$ cat config.mk
export PLATFORM = asap7
export DESIGN_NAME = mem_access_unit
export DESIGN_NICKNAME = d
export VERILOG_FILES = /design/src/rtl/mem_access_unit.sv
export SDC_FILE = /design/constraint.sdc
export NUM_CORES = 1
export LEC_CHECK = 0
export BUFFER_PORTS_ARGS = -buffer_cell BUFx4_ASAP7_75t_R
export CAP_MARGIN = 20
export CORE_MARGIN = 2.5
export CORE_UTILIZATION = 47
export CORNER = TC
export CTS_BUF_LIST = BUFx4_ASAP7_75t_R BUFx8_ASAP7_75t_R
export DETAILED_ROUTE_END_ITERATION = 10
export HOLD_SLACK_MARGIN = 6.0
export PLACE_DENSITY = 0.82
export SLEW_MARGIN = 20
export SYNTH_ARGS = -nofsm -noshare
export SYNTH_HDL_FRONTEND = slang
export SYNTH_SLANG_ARGS = --single-unit
export TNS_END_PERCENT = 50
$ cat constraint.sdc
# times in ps, capacitances in fF
create_clock -name clk -period 680 [get_ports clk]
set_input_delay 102 -clock clk [delete_from_list [all_inputs] [get_ports clk]]
set_output_delay 102 -clock clk [all_outputs]
set_load 2 [all_outputs]
$ cat src/rtl/mem_access_unit.sv
// -----------------------------------------------------------------------------
// mem_access_unit
//
// Data-memory load/store unit that sits between the CPU datapath and a simple
// req/ack memory bus. A load or store requested by the controller stalls the
// core while one bus transaction runs. The transaction may have any number of
// wait states, and it is aborted after TIMEOUT cycles without an ack. Load
// data is returned on rdata and stays stable while the instruction commits.
//
// Optional feature macro: MEM_SUBWORD_EN
//   When defined, the unit adds mem_size/mem_sext and supports byte, half and
//   word accesses with lane steering and load extension. When undefined, every
//   access is a full word.
//
// Parameters
//   TIMEOUT  : maximum BUSY cycles spent waiting for bus_ack before abort (>=1)
//   CNT_W    : width of the wait counter (must be able to hold TIMEOUT)
//
// Ports
//   clk        in   1   system clock, rising edge
//   rst        in   1   asynchronous active-low reset
//   mem_rd     in   1   load request (level, held for the whole instruction)
//   mem_wr     in   1   store request (level)
//   addr       in   32  byte address
//   wdata      in   32  store data
//   mem_size   in   2   (MEM_SUBWORD_EN) 00 byte, 01 half, 10 word
//   mem_sext   in   1   (MEM_SUBWORD_EN) 1 = sign-extend loads
//   rdata      out  32  load data to the datapath
//   stall      out  1   1 = instruction must not commit this cycle (combinational)
//   err        out  1   one-cycle pulse: misaligned, rd&wr conflict, or timeout
//   bus_req    out  1   bus request, held until bus_ack or timeout
//   bus_we     out  1   1 = write transaction
//   bus_addr   out  32  word-aligned address
//   bus_wdata  out  32  lane-positioned write data
//   bus_be     out  4   byte enables, bit i = byte lane i
//   bus_ack    in   1   slave completion strobe
//   bus_rdata  in   32  read data, valid with bus_ack
// -----------------------------------------------------------------------------
module mem_access_unit #(
    parameter int TIMEOUT = 16,
    parameter int CNT_W   = 8
) (
    input  logic        clk,
    input  logic        rst,
    input  logic        mem_rd,
    input  logic        mem_wr,
    input  logic [31:0] addr,
    input  logic [31:0] wdata,
`ifdef MEM_SUBWORD_EN
    input  logic [1:0]  mem_size,
    input  logic        mem_sext,
`endif
    output logic [31:0] rdata,
    output logic        stall,
    output logic        err,
    output logic        bus_req,
    output logic        bus_we,
    output logic [31:0] bus_addr,
    output logic [31:0] bus_wdata,
    output logic [3:0]  bus_be,
    input  logic        bus_ack,
    input  logic [31:0] bus_rdata
);

    typedef enum logic [1:0] {
        S_IDLE = 2'd0,
        S_BUSY = 2'd1,
        S_DONE = 2'd2
    } state_t;

    state_t      r_state, w_state_nxt;
    logic [CNT_W-1:0] r_cnt, w_cnt_nxt;
    logic [31:0] r_rdata, w_rdata_nxt;
    logic        r_err, w_err_nxt;
    logic        r_bus_req, w_bus_req_nxt;
    logic        r_bus_we, w_bus_we_nxt;
    logic [31:0] r_bus_addr, w_bus_addr_nxt;
    logic [31:0] r_bus_wdata, w_bus_wdata_nxt;
    logic [3:0]  r_bus_be, w_bus_be_nxt;

    logic        w_req;
    logic        w_misalign;
    logic [3:0]  w_be;
    logic [31:0] w_wdata_lane;
    logic [31:0] w_load;

`ifdef MEM_SUBWORD_EN
    logic [1:0]  r_size, w_size_nxt;
    logic        r_sext, w_sext_nxt;
    logic [1:0]  r_lane, w_lane_nxt;

    // Move the addressed lane down to bit 0 and extend it to 32 bits.
    function automatic logic [31:0] fmt_load(input logic [31:0] d,
                                             input logic [1:0]  lane,
                                             input logic [1:0]  size,
                                             input logic        sext);
        logic [31:0] sh;
        sh = d >> {lane, 3'b000};
        case (size)
            2'b00:   fmt_load = {{24{sext & sh[7]}}, sh[7:0]};
            2'b01:   fmt_load = {{16{sext & sh[15]}}, sh[15:0]};
            default: fmt_load = d;
        endcase
    endfunction

    // Decode alignment, byte enables and store lane replication from the request.
    always_comb begin
        w_misalign   = 1'b0;
        w_be         = 4'hF;
        w_wdata_lane = wdata;
        case (mem_size)
            2'b00: begin
                w_misalign   = 1'b0;
                w_be         = 4'b0001 << addr[1:0];
                w_wdata_lane = {4{wdata[7:0]}};
            end
            2'b01: begin
                w_misalign   = addr[0];
                w_be         = 4'b0011 << {addr[1], 1'b0};
                w_wdata_lane = {2{wdata[15:0]}};
            end
            default: begin
                w_misalign   = (addr[1:0] != 2'b00);
                w_be         = 4'hF;
                w_wdata_lane = wdata;
            end
        endcase
    end

    assign w_load = fmt_load(bus_rdata, r_lane, r_size, r_sext);
`else
    assign w_misalign   = (addr[1:0] != 2'b00);
    assign w_be         = 4'hF;
    assign w_wdata_lane = wdata;
    assign w_load       = bus_rdata;
`endif

    assign w_req = mem_rd | mem_wr;

    // Stall while a request waits in IDLE or a transaction is in flight; forced low in reset.
    assign stall = rst & (((r_state == S_IDLE) & w_req) | (r_state == S_BUSY));

    // Next-state and next-register values for the access sequencer.
    always_comb begin
        w_state_nxt     = r_state;
        w_cnt_nxt       = r_cnt;
        w_rdata_nxt     = r_rdata;
        w_err_nxt       = 1'b0;
        w_bus_req_nxt   = r_bus_req;
        w_bus_we_nxt    = r_bus_we;
        w_bus_addr_nxt  = r_bus_addr;
        w_bus_wdata_nxt = r_bus_wdata;
        w_bus_be_nxt    = r_bus_be;
`ifdef MEM_SUBWORD_EN
        w_size_nxt      = r_size;
        w_sext_nxt      = r_sext;
        w_lane_nxt      = r_lane;
`endif
        case (r_state)
            S_IDLE: begin
                if (w_req) begin
                    if (w_misalign) begin
                        // No bus traffic for a misaligned access; fail it straight away.
                        w_err_nxt   = 1'b1;
                        w_rdata_nxt = 32'h0000_0000;
                        w_state_nxt = S_DONE;
                    end else begin
                        // A simultaneous rd and wr is run as a write but still flagged.
                        w_err_nxt       = mem_rd & mem_wr;
                        w_bus_req_nxt   = 1'b1;
                        w_bus_we_nxt    = mem_wr;
                        w_bus_addr_nxt  = {addr[31:2], 2'b00};
                        w_bus_wdata_nxt = w_wdata_lane;
                        w_bus_be_nxt    = w_be;
                        w_cnt_nxt       = {CNT_W{1'b0}};
`ifdef MEM_SUBWORD_EN
                        w_size_nxt      = mem_size;
                        w_sext_nxt      = mem_sext;
                        w_lane_nxt      = addr[1:0];
`endif
                        w_state_nxt     = S_BUSY;
                    end
                end else begin
                    w_state_nxt = S_IDLE;
                end
            end
            S_BUSY: begin
                if (bus_ack) begin
                    // An ack always wins, including on the final allowed cycle.
                    w_bus_req_nxt = 1'b0;
                    w_cnt_nxt     = {CNT_W{1'b0}};
                    if (!r_bus_we) begin
                        w_rdata_nxt = w_load;
                    end else begin
                        w_rdata_nxt = r_rdata;
                    end
                    w_state_nxt   = S_DONE;
                end else if (r_cnt == CNT_W'(TIMEOUT - 1)) begin
                    w_bus_req_nxt = 1'b0;
                    w_err_nxt     = 1'b1;
                    w_rdata_nxt   = 32'h0000_0000;
                    w_cnt_nxt     = {CNT_W{1'b0}};
                    w_state_nxt   = S_DONE;
                end else begin
                    w_cnt_nxt     = r_cnt + {{(CNT_W-1){1'b0}}, 1'b1};
                end
            end
            S_DONE: begin
                w_state_nxt = S_IDLE;
            end
            default: begin
                w_state_nxt   = S_IDLE;
                w_bus_req_nxt = 1'b0;
                w_cnt_nxt     = {CNT_W{1'b0}};
            end
        endcase
    end

    // State and registered outputs, cleared asynchronously by rst.
    always_ff @(posedge clk or negedge rst) begin
        if (!rst) begin
            r_state     <= S_IDLE;
            r_cnt       <= {CNT_W{1'b0}};
            r_rdata     <= 32'h0000_0000;
            r_err       <= 1'b0;
            r_bus_req   <= 1'b0;
            r_bus_we    <= 1'b0;
            r_bus_addr  <= 32'h0000_0000;
            r_bus_wdata <= 32'h0000_0000;
            r_bus_be    <= 4'h0;
`ifdef MEM_SUBWORD_EN
            r_size      <= 2'b10;
            r_sext      <= 1'b0;
            r_lane      <= 2'b00;
`endif
        end else begin
            r_state     <= w_state_nxt;
            r_cnt       <= w_cnt_nxt;
            r_rdata     <= w_rdata_nxt;
            r_err       <= w_err_nxt;
            r_bus_req   <= w_bus_req_nxt;
            r_bus_we    <= w_bus_we_nxt;
            r_bus_addr  <= w_bus_addr_nxt;
            r_bus_wdata <= w_bus_wdata_nxt;
            r_bus_be    <= w_bus_be_nxt;
`ifdef MEM_SUBWORD_EN
            r_size      <= w_size_nxt;
            r_sext      <= w_sext_nxt;
            r_lane      <= w_lane_nxt;
`endif
        end
    end

    assign rdata     = r_rdata;
    assign err       = r_err;
    assign bus_req   = r_bus_req;
    assign bus_we    = r_bus_we;
    assign bus_addr  = r_bus_addr;
    assign bus_wdata = r_bus_wdata;
    assign bus_be    = r_bus_be;

endmodule

==> results.tsv <==
stage	metric	value	unit
cells_and_area	# fillers	772	
grt	GRT Total Usage	7.69	%
synth	post-synth top area share	56.2	%
routing	M4 wire length	436	um
clock_tree	PostCTS Resize Cnt	0	
setup_path	origin of the critical flop-to-flop path	r_state[0]$_DFFE_PN0P_	
sta	Fmax	2780	MHz
synth	asr flop ratio synth	100	%
setup_path	Worst path top cell family by delay	simple AND/OR/NAND/NOR gates	
routing	WL final	1970	um
setup_path	crit-path max FO	36	
grt	first-pass GRT wire length	2930	um
setup_path	CP Launch Type	flip-flop	
setup_path	r2r endpoint	bus_addr[27]$_DFFE_PN0P_	
clock_tree	Clk Latency, worst-skew pair	65	ps
synth	Cell variety after synth	29	
sta	RSZ-0062 raised after global routing	false	
cells_and_area	Util after Layout	66.7	%
synth	commonest cells in the synthesized netlist	INVx1 (135), DFFASRHQNx1 (108), AO21x1 (65)	
synth	Syn Std Cell Area	72.9	um^2
cells_and_area	nets	909	
clock_tree	Post-CTS Hold Buffers	0	
place	Placer Congestion	0.565	
setup_path	Worst Reg2Reg Path Length in Cells	5	
synth	area leader, netlist	DFFASRHQNx1	
clock_tree	clock sinks	108	
clock_tree	clock slew at reported path FFs	28	ps
sta	Tmin final	360	ps
die	die width	17.5	um
routing	Routed Antenna Nets	0	
synth	register bit total from synthesis	108	
cells_and_area	antenna cells	0	
routing	WL/cell	2.18	um
synth	synth warn	1	
sta	final hold viol count	0	
min_path	Hold Path Class	in -> async	
synth	post-synthesis sequential area ratio	56.2	%
die	Row Count	45	
place	dpl hpwl	1580	um
outcome	status	complete, no violations	
die	Starting Density	48.5	%
routing	M3 Wirelength	743	um
setup_path	R2R setup slack	320	ps
sta	endpoints failing setup	0	
clock_tree	Root Buffer	BUFx4	
sta	Final period util	53.0	%
synth	most common cell in the synthesized netlist	INVx1	
sta	PnR worst setup slack	320	ps
run	max cap viols	0	
clock_tree	CTS tree	built	
place	port bufs	202	
synth	top cells by area, synth	DFFASRHQNx1 (56%), INVx1 (8.1%), AO21x1 (7.8%), AND2x2 (7.4%), OAI21x1 (6.1%)	
sta	fin. max-slew vios	0	
routing	M2 Wirelength	598	um
sta	worst hold margin	51.4	ps
routing	First-pass DRT Iterations	4	
pwr	PD cells	5780	nW/um^2
routing	vias	5483	
setup_path	crit path DAT	408	ps
setup_path	Crit-path slowest cell	NOR3x1	
sta	Setup Skew	3.95	ps
setup_path	Setup CP Type	reg -> reg	
synth	Main synth FF type	DFFASRHQNx1	
routing	DR vias/cell	6.07	
clock_tree	H-tree depth	3	
pwr	Leakage Power	0.0781	uW
die	full die area	305	um^2
place	Setup WS pre-CTS	260	ps
setup_path	Worst Setup End Kind	flip-flop	
setup_path	CP required	728	ps
cells_and_area	layout cell share with drive strength beyond 1	36.5	%
routing	DRC viols	0	
die	Die Y	17.5	um
clock_tree	CTS Buf Count	9	
setup_path	crit-path cells	NAND2x1 -> NOR3x1 -> BUFx3 -> AND2x2 -> AO21x1	
grt	vias in the first global route	5343	
sta	slew of the pin with the lowest slew margin	235	ps
grt	Remaining Overflow, GRT	0	
setup_path	Worst path max stage delay	91	ps
die	# IOs	205	
pwr	Max VDD drop	1.74	mV
sta	setup TNS	0	ps
cells_and_area	Area growth, synth to finish	37.4	%
grt	largest net degree at the start of global routing	63	
sta	Slew HR	26.4	%
clock_tree	Post-CTS Setup Bufs	0	
synth	Mean Syn Cell Area	0.141	um^2
synth	Mapped Cells	516	
setup_path	WP buf/inv	1	
routing	1st-iter DRT viols	122	
clock_tree	Longest Clk Path Bufs	2	
die	CORE AREA	150	um^2
state kept, by name (all words and copies together), names as in the netlist:
name / flops
bus_addr: 30
bus_be: 1
bus_req: 1
bus_wdata: 32
bus_we: 1
err: 1
r_cnt: 8
r_state: 2
rdata: 32
cell usage in the layout, fill, tap and decap left out, types with 6 or more instances in the layout:
master	instances
AND2x2	62
AO21x1	65
BUFx4	213
DFFASRHQNx1	108
INVx1	135
NAND2x1	7
OAI21x1	38
OR3x1	6
OR4x1	33
TIEHIx1	108
stage by stage:
| stage | total power [uW] | area (um^2) | std cells |
|---|---|---|---|
| 2_1_floorplan | 372 | 77.6 | 624 |
| 3_3_place_gp | 486 | 98.6 | 887 |
| 3_5_place_dp | 489 | 98.6 | 887 |
| 4_1_cts | 583 | 100 | 903 |
| 5_1_grt | 600 | 100 | 903 |
| 6_report | 578 | 100 | 903 |
final cells by class:
cell class / count / area [um^2] / area share [%]
inverters: 135 / 5.90 / 5.90
flip-flops and latches: 108 / 40.9 / 40.9
tie cells: 110 / 4.81 / 4.80
clock inverters: 4 / 0.292 / 0.291
clock buffers: 12 / 1.30 / 1.30
well taps: 90 / 2.62 / 2.62
repair buffers: 206 / 21.0 / 21.0
multi-input cells: 238 / 23.3 / 23.2
how the worst max path moves through the flow:
stage | slack, ps | startpoint | depth (start not counted) | end
after floorplan | 411 | mem_rd | 5 | rdata[0]$_DFFE_PN0P_
after global placement | 265 | bus_ack | 6 | rdata[31]$_DFFE_PN0P_
final | 320 | r_state[0]$_DFFE_PN0P_ | 5 | bus_addr[27]$_DFFE_PN0P_
after detailed placement | 260 | bus_ack | 6 | rdata[31]$_DFFE_PN0P_
after global routing | 305 | r_state[0]$_DFFE_PN0P_ | 5 | bus_wdata[22]$_DFFE_PN0P_
after CTS | 324 | r_state[0]$_DFFE_PN0P_ | 5 | bus_addr[27]$_DFFE_PN0P_
power breakdown:
group | internal (uW) | switching, uW
Sequential | 215 | 19.9
Clock | 36.4 | 59.1
Combinational | 126 | 123
Total | 376 | 202
kinds of logic after synthesis:
group | count (synthesis) | share of synthesized area (%)
buf+inv | 168 | 11.8
simple gates | 120 | 15.2
compound gates | 117 | 16.5
flops | 108 | 56.2
other cells | 2 | 0.120
fa+ha+maj | 1 | 0.180
layer usage:
metal  global-route usage, %  part of all wire, %  vias up
M1                         -                    -     2066
M2                      14.3                   30     2842
M3                      11.9                   38      456
M4                      7.90                   22      109
M5                      4.69                  9.5        6
M6                         0                    0        4
M7                         0                    0        -
Power figures use the tool's default switching activity.
